--- src/rtl/control_sequencer_if.sv ---
// Control bundle between the hardwired sequencer and the DataPath:
// IR / memory status in, every datapath strobe out.
interface control_sequencer_if #(
   parameter int IR_WIDTH = 32
);
   logic [IR_WIDTH-1:0] ir;
   logic                mem_done;
   logic PCout, PCin, IncPC, IRin, MARin, MDRin, MDRout;
   logic Yin, Zin, Zlowout, Zhighout, HIin, LOin, HIout, LOout;
   logic Gra, Grb, Grc, Rin, Rout, BAout, Cout;
   logic       read;
   logic       write;
   logic [4:0] alu_op;
   logic       run;
   logic       illegal;

   modport master (
      input  ir, mem_done,
      output PCout, PCin, IncPC, IRin, MARin, MDRin, MDRout,
      output Yin, Zin, Zlowout, Zhighout, HIin, LOin, HIout, LOout,
      output Gra, Grb, Grc, Rin, Rout, BAout, Cout,
      output read, write, alu_op, run, illegal
   );

   modport slave (
      output ir, mem_done,
      input  PCout, PCin, IncPC, IRin, MARin, MDRin, MDRout,
      input  Yin, Zin, Zlowout, Zhighout, HIin, LOin, HIout, LOout,
      input  Gra, Grb, Grc, Rin, Rout, BAout, Cout,
      input  read, write, alu_op, run, illegal
   );
endinterface

--- src/rtl/control_sequencer.sv ---
// Hardwired Moore control unit: fetch, decode, then an opcode-selected
// execute sequence; strobes are decoded from state (and opcode in E-states).
module control_sequencer #(
   parameter int IR_WIDTH = 32,
   parameter int OPC_MSB  = 31
) (
   input logic                 clock,
   input logic                 clear,
   control_sequencer_if.master bus
);

   typedef enum logic [3:0] {
      IDLE, F0, F1, F2, E3, E4, E5, E6, E7, HALT
   } state_t;

   typedef enum logic [3:0] {
      C_LD, C_LDI, C_ST, C_ALU, C_IMM, C_MD, C_NOP, C_HALT, C_ILL
   } cls_t;

   state_t              state;
   cls_t                cls;
   logic [IR_WIDTH-1:0] ir_w;
   logic [4:0]          opc;
   logic [4:0]          imm_op;
   logic                unused_ir;

   assign ir_w      = bus.ir;
   assign opc       = ir_w[OPC_MSB -: 5];
   assign unused_ir = ^ir_w;

   always_comb begin
      cls = C_ILL;
      unique case (1'b1)
         (opc == 5'd0):                  cls = C_LD;
         (opc == 5'd1):                  cls = C_LDI;
         (opc == 5'd2):                  cls = C_ST;
         (opc >= 5'd3 && opc <= 5'd10):  cls = C_ALU;
         (opc >= 5'd11 && opc <= 5'd13): cls = C_IMM;
         (opc == 5'd14 || opc == 5'd15): cls = C_MD;
         (opc == 5'd26):                 cls = C_NOP;
         (opc == 5'd27):                 cls = C_HALT;
         default:                        cls = C_ILL;
      endcase
   end

   // Immediate forms reuse the register ALU codes for add/and/or.
   always_comb begin
      imm_op = 5'b00011;
      unique case (opc)
         5'd12:   imm_op = 5'b00101;
         5'd13:   imm_op = 5'b00110;
         default: imm_op = 5'b00011;
      endcase
   end

   always_ff @(posedge clock or posedge clear) begin
      if (clear) begin
         state <= IDLE;
      end else begin
         case (state)
            IDLE: state <= F0;
            F0:   state <= F1;
            F1:   if (bus.mem_done) state <= F2;
            F2:   state <= E3;
            E3: begin
               case (cls)
                  C_HALT:       state <= HALT;
                  C_NOP, C_ILL: state <= F0;
                  default:      state <= E4;
               endcase
            end
            E4:   state <= E5;
            E5: begin
               case (cls)
                  C_LD, C_ST, C_MD: state <= E6;
                  default:          state <= F0;
               endcase
            end
            E6: begin
               case (cls)
                  C_LD:    if (bus.mem_done) state <= E7;
                  C_ST:    state <= E7;
                  default: state <= F0;
               endcase
            end
            E7: begin
               if (cls != C_ST || bus.mem_done) state <= F0;
            end
            HALT:    state <= HALT;
            default: state <= IDLE;
         endcase
      end
   end

   always_comb begin
      bus.PCout    = 1'b0;
      bus.PCin     = 1'b0;
      bus.IncPC    = 1'b0;
      bus.IRin     = 1'b0;
      bus.MARin    = 1'b0;
      bus.MDRin    = 1'b0;
      bus.MDRout   = 1'b0;
      bus.Yin      = 1'b0;
      bus.Zin      = 1'b0;
      bus.Zlowout  = 1'b0;
      bus.Zhighout = 1'b0;
      bus.HIin     = 1'b0;
      bus.LOin     = 1'b0;
      bus.HIout    = 1'b0;
      bus.LOout    = 1'b0;
      bus.Gra      = 1'b0;
      bus.Grb      = 1'b0;
      bus.Grc      = 1'b0;
      bus.Rin      = 1'b0;
      bus.Rout     = 1'b0;
      bus.BAout    = 1'b0;
      bus.Cout     = 1'b0;
      bus.read     = 1'b0;
      bus.write    = 1'b0;
      bus.alu_op   = 5'b00000;
      bus.illegal  = 1'b0;
      bus.run      = (state != HALT);
      case (state)
         F0: begin
            bus.PCout  = 1'b1;
            bus.MARin  = 1'b1;
            bus.IncPC  = 1'b1;
            bus.Zin    = 1'b1;
            bus.alu_op = 5'b00011;
         end
         F1: begin
            bus.Zlowout = 1'b1;
            bus.PCin    = 1'b1;
            bus.read    = 1'b1;
            bus.MDRin   = 1'b1;
         end
         F2: begin
            bus.MDRout = 1'b1;
            bus.IRin   = 1'b1;
         end
         E3: begin
            case (cls)
               C_LD, C_LDI, C_ST: begin
                  bus.Grb   = 1'b1;
                  bus.BAout = 1'b1;
                  bus.Yin   = 1'b1;
               end
               C_ALU, C_IMM: begin
                  bus.Grb  = 1'b1;
                  bus.Rout = 1'b1;
                  bus.Yin  = 1'b1;
               end
               C_MD: begin
                  bus.Gra  = 1'b1;
                  bus.Rout = 1'b1;
                  bus.Yin  = 1'b1;
               end
               C_ILL:   bus.illegal = 1'b1;
               default: ;
            endcase
         end
         E4: begin
            case (cls)
               C_LD, C_LDI, C_ST: begin
                  bus.Cout   = 1'b1;
                  bus.Zin    = 1'b1;
                  bus.alu_op = 5'b00011;
               end
               C_ALU: begin
                  bus.Grc    = 1'b1;
                  bus.Rout   = 1'b1;
                  bus.Zin    = 1'b1;
                  bus.alu_op = opc;
               end
               C_IMM: begin
                  bus.Cout   = 1'b1;
                  bus.Zin    = 1'b1;
                  bus.alu_op = imm_op;
               end
               C_MD: begin
                  bus.Grb    = 1'b1;
                  bus.Rout   = 1'b1;
                  bus.Zin    = 1'b1;
                  bus.alu_op = opc;
               end
               default: ;
            endcase
         end
         E5: begin
            case (cls)
               C_LD, C_ST: begin
                  bus.Zlowout = 1'b1;
                  bus.MARin   = 1'b1;
               end
               C_LDI, C_ALU, C_IMM: begin
                  bus.Zlowout = 1'b1;
                  bus.Gra     = 1'b1;
                  bus.Rin     = 1'b1;
               end
               C_MD: begin
                  bus.Zlowout = 1'b1;
                  bus.LOin    = 1'b1;
               end
               default: ;
            endcase
         end
         E6: begin
            case (cls)
               C_LD: begin
                  bus.read  = 1'b1;
                  bus.MDRin = 1'b1;
               end
               C_ST: begin
                  bus.Gra   = 1'b1;
                  bus.Rout  = 1'b1;
                  bus.MDRin = 1'b1;
               end
               C_MD: begin
                  bus.Zhighout = 1'b1;
                  bus.HIin     = 1'b1;
               end
               default: ;
            endcase
         end
         E7: begin
            case (cls)
               C_LD: begin
                  bus.MDRout = 1'b1;
                  bus.Gra    = 1'b1;
                  bus.Rin    = 1'b1;
               end
               C_ST:    bus.write = 1'b1;
               default: ;
            endcase
         end
         default: ;
      endcase
   end

endmodule

--- src/flat_wrapper.sv ---
// flat-port wrapper written by rule: the top's interface ports become plain ports
module control_sequencer_flat 
#(
   parameter int IR_WIDTH = 32,
   parameter int OPC_MSB  = 31
)
  (clock, clear, bus_ir, bus_mem_done, bus_PCout, bus_PCin, bus_IncPC, bus_IRin, bus_MARin, bus_MDRin, bus_MDRout, bus_Yin, bus_Zin, bus_Zlowout, bus_Zhighout, bus_HIin, bus_LOin, bus_HIout, bus_LOout, bus_Gra, bus_Grb, bus_Grc, bus_Rin, bus_Rout, bus_BAout, bus_Cout, bus_read, bus_write, bus_alu_op, bus_run, bus_illegal);
  control_sequencer_if #(.IR_WIDTH(IR_WIDTH)) bus_i ();
  input logic clock;
  input logic clear;
  input wire logic [$bits(bus_i.ir)-1:0] bus_ir;
  input wire logic [$bits(bus_i.mem_done)-1:0] bus_mem_done;
  output wire logic [$bits(bus_i.PCout)-1:0] bus_PCout;
  output wire logic [$bits(bus_i.PCin)-1:0] bus_PCin;
  output wire logic [$bits(bus_i.IncPC)-1:0] bus_IncPC;
  output wire logic [$bits(bus_i.IRin)-1:0] bus_IRin;
  output wire logic [$bits(bus_i.MARin)-1:0] bus_MARin;
  output wire logic [$bits(bus_i.MDRin)-1:0] bus_MDRin;
  output wire logic [$bits(bus_i.MDRout)-1:0] bus_MDRout;
  output wire logic [$bits(bus_i.Yin)-1:0] bus_Yin;
  output wire logic [$bits(bus_i.Zin)-1:0] bus_Zin;
  output wire logic [$bits(bus_i.Zlowout)-1:0] bus_Zlowout;
  output wire logic [$bits(bus_i.Zhighout)-1:0] bus_Zhighout;
  output wire logic [$bits(bus_i.HIin)-1:0] bus_HIin;
  output wire logic [$bits(bus_i.LOin)-1:0] bus_LOin;
  output wire logic [$bits(bus_i.HIout)-1:0] bus_HIout;
  output wire logic [$bits(bus_i.LOout)-1:0] bus_LOout;
  output wire logic [$bits(bus_i.Gra)-1:0] bus_Gra;
  output wire logic [$bits(bus_i.Grb)-1:0] bus_Grb;
  output wire logic [$bits(bus_i.Grc)-1:0] bus_Grc;
  output wire logic [$bits(bus_i.Rin)-1:0] bus_Rin;
  output wire logic [$bits(bus_i.Rout)-1:0] bus_Rout;
  output wire logic [$bits(bus_i.BAout)-1:0] bus_BAout;
  output wire logic [$bits(bus_i.Cout)-1:0] bus_Cout;
  output wire logic [$bits(bus_i.read)-1:0] bus_read;
  output wire logic [$bits(bus_i.write)-1:0] bus_write;
  output wire logic [$bits(bus_i.alu_op)-1:0] bus_alu_op;
  output wire logic [$bits(bus_i.run)-1:0] bus_run;
  output wire logic [$bits(bus_i.illegal)-1:0] bus_illegal;
  assign bus_i.ir = bus_ir;
  assign bus_i.mem_done = bus_mem_done;
  assign bus_PCout = bus_i.PCout;
  assign bus_PCin = bus_i.PCin;
  assign bus_IncPC = bus_i.IncPC;
  assign bus_IRin = bus_i.IRin;
  assign bus_MARin = bus_i.MARin;
  assign bus_MDRin = bus_i.MDRin;
  assign bus_MDRout = bus_i.MDRout;
  assign bus_Yin = bus_i.Yin;
  assign bus_Zin = bus_i.Zin;
  assign bus_Zlowout = bus_i.Zlowout;
  assign bus_Zhighout = bus_i.Zhighout;
  assign bus_HIin = bus_i.HIin;
  assign bus_LOin = bus_i.LOin;
  assign bus_HIout = bus_i.HIout;
  assign bus_LOout = bus_i.LOout;
  assign bus_Gra = bus_i.Gra;
  assign bus_Grb = bus_i.Grb;
  assign bus_Grc = bus_i.Grc;
  assign bus_Rin = bus_i.Rin;
  assign bus_Rout = bus_i.Rout;
  assign bus_BAout = bus_i.BAout;
  assign bus_Cout = bus_i.Cout;
  assign bus_read = bus_i.read;
  assign bus_write = bus_i.write;
  assign bus_alu_op = bus_i.alu_op;
  assign bus_run = bus_i.run;
  assign bus_illegal = bus_i.illegal;
  control_sequencer #(.IR_WIDTH(IR_WIDTH), .OPC_MSB(OPC_MSB)) u_core (.clock(clock), .clear(clear), .bus(bus_i));
endmodule
--- config.mk ---
export PLATFORM = asap7
export DESIGN_NAME = control_sequencer_flat
export DESIGN_NICKNAME = d
export VERILOG_FILES = /design/src/rtl/control_sequencer_if.sv /design/src/rtl/control_sequencer.sv /design/src/flat_wrapper.sv
export SDC_FILE = /design/constraint.sdc
export NUM_CORES = 1
export LEC_CHECK = 0
export ABC_AREA = 1
export BUFFER_PORTS_ARGS = -buffer_cell BUFx2_ASAP7_75t_R
export CORE_ASPECT_RATIO = 0.7
export CORE_MARGIN = 1
export CORE_UTILIZATION = 47
export CORNER = BC
export CTS_CLUSTER_DIAMETER = 15
export DETAILED_ROUTE_END_ITERATION = 7
export PLACE_DENSITY = 0.83
export SLEW_MARGIN = 10
export SYNTH_ARGS = -nofsm -noshare
export SYNTH_HDL_FRONTEND = slang
export SYNTH_SLANG_ARGS = --single-unit
--- constraint.sdc ---
# times in ps, capacitances in fF
create_clock -name clock -period 320 [get_ports clock]
set_input_delay 96 -clock clock [delete_from_list [all_inputs] [get_ports clock]]
set_output_delay 96 -clock clock [all_outputs]
set_load 10 [all_outputs]
-- After elaboration in Yosys (flattened, before gate mapping)
Cells that the tools add are included.
- shift-type cells: 0
- reduce and logical (&&, ||, !) cells: 18
- multipliers: 0
- bitwise operators: 0
- $lt $le $gt $ge: 4
- equal/unequal tests: 30
- div/mod/pow operators: 0
- $add $sub $neg: 0
- mux-type cells: 45
- operators by type and width (operator ; count):
    one-hot mux 4 bit (10 select lines) ; 1
    == test 4 x 3 -> 1 bit (second input constant) ; 8
    one-hot mux 4 bit (8 select lines) ; 1
    two-way mux 1 bit ; 24
    == test 5 x 4 -> 1 bit (second input constant) ; 4
    == test 4 x 2 -> 1 bit (second input constant) ; 4
    one-hot mux 1 bit (2 select lines) ; 8
    one-hot mux 4 bit (2 select lines) ; 2
    one-hot mux 5 bit (3 select lines) ; 1
    == test 4 bit (second input constant) ; 3
    two-way mux 4 bit ; 3
    OR reduction 3 bit ; 4
    == test 5 bit (second input constant) ; 2
    <= comparator 5 x 4 -> 1 bit (second input constant) ; 2
    one-hot mux 5 bit (2 select lines) ; 1
    == test 4 x 1 -> 1 bit (second input constant) ; 2
    logical NOT 4 bit ; 2
    one-hot mux 3 bit (2 select lines) ; 1
    OR reduction 2 bit ; 3
    OR reduction 6 bit ; 1
    == test 5 x 1 -> 1 bit (second input constant) ; 1
    == test 5 x 2 -> 1 bit (second input constant) ; 1
    greater-or-equal comparator 5 x 2 -> 1 bit (second input constant) ; 1
    greater-or-equal comparator 5 x 4 -> 1 bit (second input constant) ; 1
    14 further kinds ; 16
- latch bits: 0
- memory bits (writable): 0
- memories: 0
- logic and storage cells: 98
- bits in registers: 4
- bits in read-only memories: 0
- input port bits: 35
- output and inout bits: 31

-- Longest topological paths before layout
Gate-level depths: netlist (run 1).
- word-level depth: 7
- gate-level depth with buffers: 8
- gate-level depth less buffers: 8

-- Worst setup path before layout (run 1)
No wires, ideal clock.
- path kind: in2out
- from: in bus_ir[29]
- to: out bus_alu_op[0]
- stages: 8
- arrival: 246.6 ps
- setup slack: -22.6 ps
- buffers on the path: 1
- required time: 224.0 ps
- path through: BUFx6f -> INVx2 -> NAND2x1 -> OAI21x1 -> NAND2x1 -> AOI21x1 -> NAND2x1 -> NAND3x1
- word-level cells in the longest chain between the ends: 7
- elaborated cells on any way between the ends: 28
- those cells by class: order compare: 4; eq/ne: 13; mux: 4; reduce/logical: 7
- ends and longest elaborated chain (element ; RTL line ; RTL):
    start: declaration ; flat_wrapper.sv:11 ; input wire logic [$bits(bus_i.ir)-1:0] bus_ir;
    greater-or-equal comparator 5 x 4 -> 1 bit, or another cell as far along ; control_sequencer.sv:38 ; (opc >= 5'd11 && opc <= 5'd13): cls = C_IMM;
    logical AND 1 bit, or another cell as far along ; control_sequencer.sv:38 ;
    one-hot mux 4 bit (8 select lines) ; control_sequencer.sv:33 ; unique case (1'b1)
    == test 4 x 1 -> 1 bit, or another cell as far along ; control_sequencer.sv:163 ; case (cls)
    OR reduction 3 bit / OR reduction 2 bit (equally long branches) ; -- ;
    one-hot mux 5 bit (3 select lines) * ; control_sequencer.sv:163 ;
    one-hot mux 5 bit (2 select lines) * ; control_sequencer.sv:123 ; case (state)
    end: declaration ; flat_wrapper.sv:37 ; output wire logic [$bits(bus_i.alu_op)-1:0] bus_alu_op;
Mark *: on every way between the ends. The rest lies on a longest branch, timed or not.

-- Worst setup path in the final report (run 1)
- from: in bus_ir[28]
- to: out bus_Grb
- word-level cells in the longest chain between the ends: 7
- elaborated cells on any way between the ends: 25
- those cells by class: order compare: 4; eq/ne: 11; mux: 4; reduce/logical: 6
- ends and longest elaborated chain (element ; RTL line ; RTL):
    greater-or-equal comparator 5 x 4 -> 1 bit, or another cell as far along ; control_sequencer.sv:38 ;
    logical AND 1 bit, or another cell as far along ; control_sequencer.sv:38 ;
    one-hot mux 4 bit (8 select lines) * ; control_sequencer.sv:33 ;
    == test 4 x 1 -> 1 bit, or another cell as far along ; control_sequencer.sv:142 ; case (cls)
    OR reduction 5 bit (no source line) ; -- ;
    two-way mux 1 bit ; control_sequencer.sv:142 ;
    one-hot mux 1 bit (2 select lines) * ; control_sequencer.sv:123 ;
    end: declaration ; flat_wrapper.sv:29 ; output wire logic [$bits(bus_i.Grb)-1:0] bus_Grb;
Marks and branches as above.

==> results of run 1 <==
==> report_power, final <==
group          switching, mW  internal, mW  leakage (nW)
Combinational          0.265         0.121          13.9
Clock                0.00731        0.0123         0.130
Sequential            0.0154        0.0279         0.445
==> worst paths after layout <==
| check | from | end | slack (ps) | cells after the start |
|---|---|---|---|---|
| min in group asynchronous | clear | u_core.state[3] | 73 | 2 |
| max | bus_ir[28] | bus_Grb | 1 | 6 |
| min | u_core.state[3] | u_core.state[3] | 62 | 3 |
| min reg2reg | u_core.state[3] | u_core.state[3] | 62 | 3 |
| max reg2reg | u_core.state[2] | u_core.state[1] | 127 | 8 |
| max in group asynchronous | clear | u_core.state[0] | 237 | 2 |
==> cells in the mapped netlist, drive strengths merged <==
| library cell | n | area [um^2] |
|---|---|---|
| NOR2 | 24 | 2.45 |
| NAND2 | 37 | 3.82 |
| AOI21 | 9 | 1.05 |
| OR4 | 2 | 0.204 |
| TIEHI | 1 | 0.0437 |
| DFFASRHQN | 4 | 1.52 |
| AND4 | 1 | 0.102 |
| AND2 | 5 | 0.437 |
| AO21 | 4 | 0.350 |
| AND3 | 4 | 0.350 |
| NAND3 | 8 | 1.28 |
| TIELO | 1 | 0.0437 |
| OA21 | 2 | 0.204 |
| BUF | 10 | 0.977 |
| AO32 | 1 | 0.117 |
| NOR3 | 2 | 0.321 |
| OR2 | 1 | 0.0875 |
| INV | 24 | 1.21 |
| OAI21 | 6 | 0.700 |
==> per-layer routing <==
layer | global-route usage [%] | vias to the layer above | routed length [um]
M1 | - | 549 | -
M2 | 18.2 | 686 | 142
M3 | 15.5 | 101 | 159
M4 | 2.08 | 18 | 45
M5 | 2.26 | 0 | 12
M6 | 0 | 0 | 0
M7 | 0 | - | 0
==> area by class of cell <==
cell class | instances | area, um^2 | share of cell area (%)
repair buffers | 58 | 5.22 | 24.4
well taps | 34 | 0.991 | 4.64
inverters | 24 | 1.25 | 5.87
flip-flops and latches | 4 | 1.52 | 7.10
multi-input cells | 106 | 11.9 | 55.5
tie cells | 7 | 0.306 | 1.43
clock buffers | 3 | 0.219 | 1.02
==> repair_timing <==
| action | CTS | global route |
|---|---|---|
| gates resized for setup | 19 | 3 |
| endpoints found under the hold margin | 0 | 0 |
| setup buffers | 1 | 0 |
| endpoints found under the setup margin | 8 | 4 |
| cloned | 0 | 0 |
| pin swaps | 7 | 7 |
==> cells by family (layout without fill, tap and decap cells) <==
logic type | count (synthesis) | in the layout | synth area share (%)
DFF | 4 | 4 | 9.93
other | 2 | 7 | 0.573
AOI/OAI and AO/OA | 22 | 22 | 15.9
buffers and inverters | 34 | 85 | 14.3
and+or+nand+nor | 84 | 84 | 59.3
==> worst max-delay path, stage by stage <==
cell	delay, ps
BUFx2	16
BUFx6f	15
INVx1	17
NOR3x1	22
AO32x1	28
BUFx2	26
==> through the flow <==
step                      setup TNS, ps  utilization (%)
after floorplan                   -24.3                -
after global placement            -49.7             65.8
after detailed placement          -66.5             65.8
after CTS                       -0.0254             68.8
after global routing              -3.56             68.9
final                                 0             68.9
==> impl_metrics.toml, run 1 <==
[worst_setup_path]
cp.arrival_ps = 223
critPathMaxFanout = 4
start_kind = "input pin"
endpoint_kind = "output pin"
crit_type = "in2out"
cp.required_ps = 224

[drt]
totalWireLength_um = 360
drc = 0
wl_per_cell_um = 1.53
drtIter0Drc = 34
vias = 1354
ant_nets = 0
routed_via_density = 5.74
firstDrtPassIters = 2

[sta]
setup_ws_ps = 1.38
setup_violations = 0
worst_pin_slew_ps = 51.8
fin_crit_sh_pct = 99.6
clock_skew_ps = 1.01
max_freq_ghz = 3.14
hold_viol = 0
rsz0062_at_grt = "true"
hold_ws_ps = 61.9
slew_headroom_pct = 83.8
final_max_slew_viol_count = 0
period_minus_slack_ps = 319

[floorplan]
core-area_um2 = 31.0
io_pins = 66
die_h_um = 6.77
start_util_pct = 49.3
num_rows = 17
die-area_um2 = 59.6
die_w_um = 8.81

[final_layout]
nFillCells = 163
final_area_um2 = 21.4
layout_commonest_cell = "BUFx2"
drive_gt1_share_pct = 48.5
final_nets = 239
largest_registers = "u_core.state x4"
largest_reg_flops = 4
stdcell_count = 236
diodes = 0
synthToLayoutAreaGrowth_pct = 39.9
regMostFlops = "u_core.state"
layout_common_cells = "BUFx2, NAND2x1, BUFx3, NOR2x1, INVx1"

[cts]
clock-sinks = 4
cts-buffers-inserted = 3
htree_levels = 1
cts_buffer_depth = 2
cts_tree = "done"
clk_pin_slew_ps = 7
insertion_delay_ps = 25
cts_hold_buf = 0
clockRootBuffer = "BUFx2"

[global_route]
grt_start_max_net_pins = 10
grt.total_usage_pct = 7.85
grt_pass1_vias = 1377
grt_overflow = 0
grt_pass1_wl_um = 598

[yosys]
yosysSeqAreaShare_pct = 9.93
syn-cell-area_um2 = 15.3
ys_ff_latch = 4
ys.warnings.count = 1
synthDistinctLibCells = 26
synth_cells = 146
syn_area_per_cell_um2 = 0.105

[place]
dp_cells = 232
place_area_um2 = 20.4
place.gp.congestion = 0.498
place_ws_ps = -17.5
dpl.hpwl_um = 325
portBuffers = 35

[pwr]
finalPower_mw = 0.449
p_leak_nw = 14.5
max-vdd-ir-drop_v = 0.00500
power_density_nw_per_um2 = 21000

[min_path]
holdCritPathClass = "reg2reg"

[status]
status = "complete, no violations"

[flow_run]
cap_violations = 0
No activity file was read; power rests on OpenSTA's default activity.
==> inputs of run 2 (changes only) <==
--- a/config.mk
+++ b/config.mk
@@ -13,7 +13,7 @@
 export CORNER = BC
 export CTS_CLUSTER_DIAMETER = 15
 export DETAILED_ROUTE_END_ITERATION = 7
-export PLACE_DENSITY = 0.83
+export PLACE_DENSITY = 0.91
 export SLEW_MARGIN = 10
 export SYNTH_ARGS = -nofsm -noshare
 export SYNTH_HDL_FRONTEND = slang
==> impl_metrics.toml, run 2 (synthesis results as in run 1) <==
[flow_run]
cap_violations = 0

[sta]
worst_pin_slew_ps = 51.3
setup_ws_ps = 0.857
rsz0062_at_grt = "true"
fin_crit_sh_pct = 99.7
clock_skew_ps = 0.791
final_max_slew_viol_count = 0
setup_violations = 0
slew_headroom_pct = 84.0
hold_viol = 0
max_freq_ghz = 3.13
period_minus_slack_ps = 319
hold_ws_ps = 61.3

[final_layout]
largest_registers = "u_core.state x4"
drive_gt1_share_pct = 50.2
final_nets = 242
stdcell_count = 239
layout_commonest_cell = "BUFx2"
nFillCells = 163
regMostFlops = "u_core.state"
synthToLayoutAreaGrowth_pct = 42.2
layout_common_cells = "BUFx2, NAND2x1, BUFx3, NOR2x1, INVx1"
largest_reg_flops = 4
diodes = 0
utilization_pct = 70.1

[place]
portBuffers = 35
dp_cells = 236
place_ws_ps = -18.5
dpl.hpwl_um = 312
place.gp.congestion = 0.491

[worst_setup_path]
crit_slowest_cell = "OAI21x1"
endpoint = "bus_alu_op[1]"
rrSetupSlack_ps = 129
path_cells = "BUFx12f > NOR2x2 > NAND2x2 > NOR2x2 > OAI21x1 > NAND3x1 > NAND3x2 > BUFx6f"
r2r_start = "u_core.state[2]"
endpoint_kind = "output pin"
cpLargestDelayFamily = "simple AND/OR/NAND/NOR gates"
r2r_end = "u_core.state[1]"
path_buf_inv = 2
crit_type = "in2out"
cp.required_ps = 224
startpoint = "bus_ir[29]"
start_kind = "input pin"
cp.arrival_ps = 223
crit_top_cell = "NOR2x2"
r2r_cells = 8
cp.depth = 8
critPathMaxFanout = 6
slowest_delay_ps = 25

[global_route]
grt_util_m4_pct = 2.70
gr-usage-m2_pct = 18.5
grt.busiest_layer = "M2"
grt_pass1_wl_um = 591
grt_overflow = 0
grt_pass1_vias = 1337
grt_use_m3_pct = 14.4
grt.total_usage_pct = 7.76
grt_start_max_net_pins = 10

[cts]
cts_hold_buf = 0
cts-buffers-inserted = 3
clk_pin_slew_ps = 7
clockRootBuffer = "BUFx2"
cts_buffer_depth = 2
cts_tree = "done"
htree_levels = 1
insertion_delay_ps = 26
clock-sinks = 4

[drt]
drc = 0
firstDrtPassIters = 2
totalWireLength_um = 357
routed_via_density = 5.82
wl_per_cell_um = 1.49
ant_nets = 0
vias = 1391
drtIter0Drc = 18

[pwr]
clockPowerShare_pct = 4.5
swShare_pct = 63.8
max-vdd-ir-drop_v = 0.00479
p_comb_share_pct = 85.9
p_int_mw = 0.164
p_leak_nw = 14.8
finalPower_mw = 0.451
seq_power_share_pct = 9.5
power_density_nw_per_um2 = 20800
p_sw_mw = 0.288

[floorplan]
core-area_um2 = 31.0
die-area_um2 = 59.6
start_util_pct = 49.3
io_pins = 66
die_h_um = 6.77
die_w_um = 8.81
num_rows = 17

[status]
status = "complete, no violations"

[min_path]
holdCritPathClass = "reg2reg"
## run 2: worst min path at each step
stage	start	to	slack [ps]	cells after the start
final	u_core.state[3]	u_core.state[3]	61	3
after global routing	u_core.state[3]	u_core.state[3]	64	3
after CTS	u_core.state[3]	u_core.state[3]	61	3
after detailed placement	u_core.state[3]	u_core.state[3]	61	3
after global placement	u_core.state[3]	u_core.state[3]	59	3
after floorplan	u_core.state[3]	u_core.state[1]	61	2
## run 2: worst min-delay path: stages, from the launching register on
cell and delay, ps:
DFFASRHQNx1 42, INVx2 11, NAND2x1 13, NAND2x2 6
## run 2: area by class of cell
type                       instances  area (um^2)  share of cell area, %
tie                                7        0.306                   1.41
multi-input combinational        106         11.8                   54.3
timing repair buffer              61         5.60                   25.8
inverter                          24         1.28                   5.91
clock buffer                       3        0.219                   1.01
tap                               34        0.991                   4.57
sequential                         4         1.52                   6.98
## run 2: power groups by stage
stage                     Clock, mW  Sequential [mW]  Combinational (mW)
after global routing         0.0216           0.0439               0.398
after floorplan                   0           0.0421               0.315
final                        0.0204           0.0430               0.388
after detailed placement          0           0.0433               0.373
after global placement            0           0.0430               0.371
after CTS                    0.0205           0.0430               0.386
## run 2: routing by layer
metal | wire [um] | up-vias | share of wire, %
M1 | - | 557 | -
M2 | 142 | 718 | 40
M3 | 152 | 98 | 43
M4 | 47 | 18 | 13
M5 | 14 | 0 | 3.9
M6 | 0 | 0 | 0
M7 | 0 | - | 0
## run 2: repair_timing
item,4_1_cts,5_1_grt
hold endpoints to repair,0,0
setup buffers,0,0
gates cloned,0,0
endpoints found under the setup margin,8,7
resized for setup,18,8
pin swaps,7,11
## run 2: metrics by stage
| step | cell area [um^2] | setup TNS, ps |
|---|---|---|
| floorplan | 16.3 | -24.3 |
| global placement | 20.8 | -61.6 |
| detailed placement | 20.8 | -78.4 |
| CTS | 21.5 | -0.0573 |
| global route | 21.7 | -3.23 |
| finish | 21.7 | 0 |
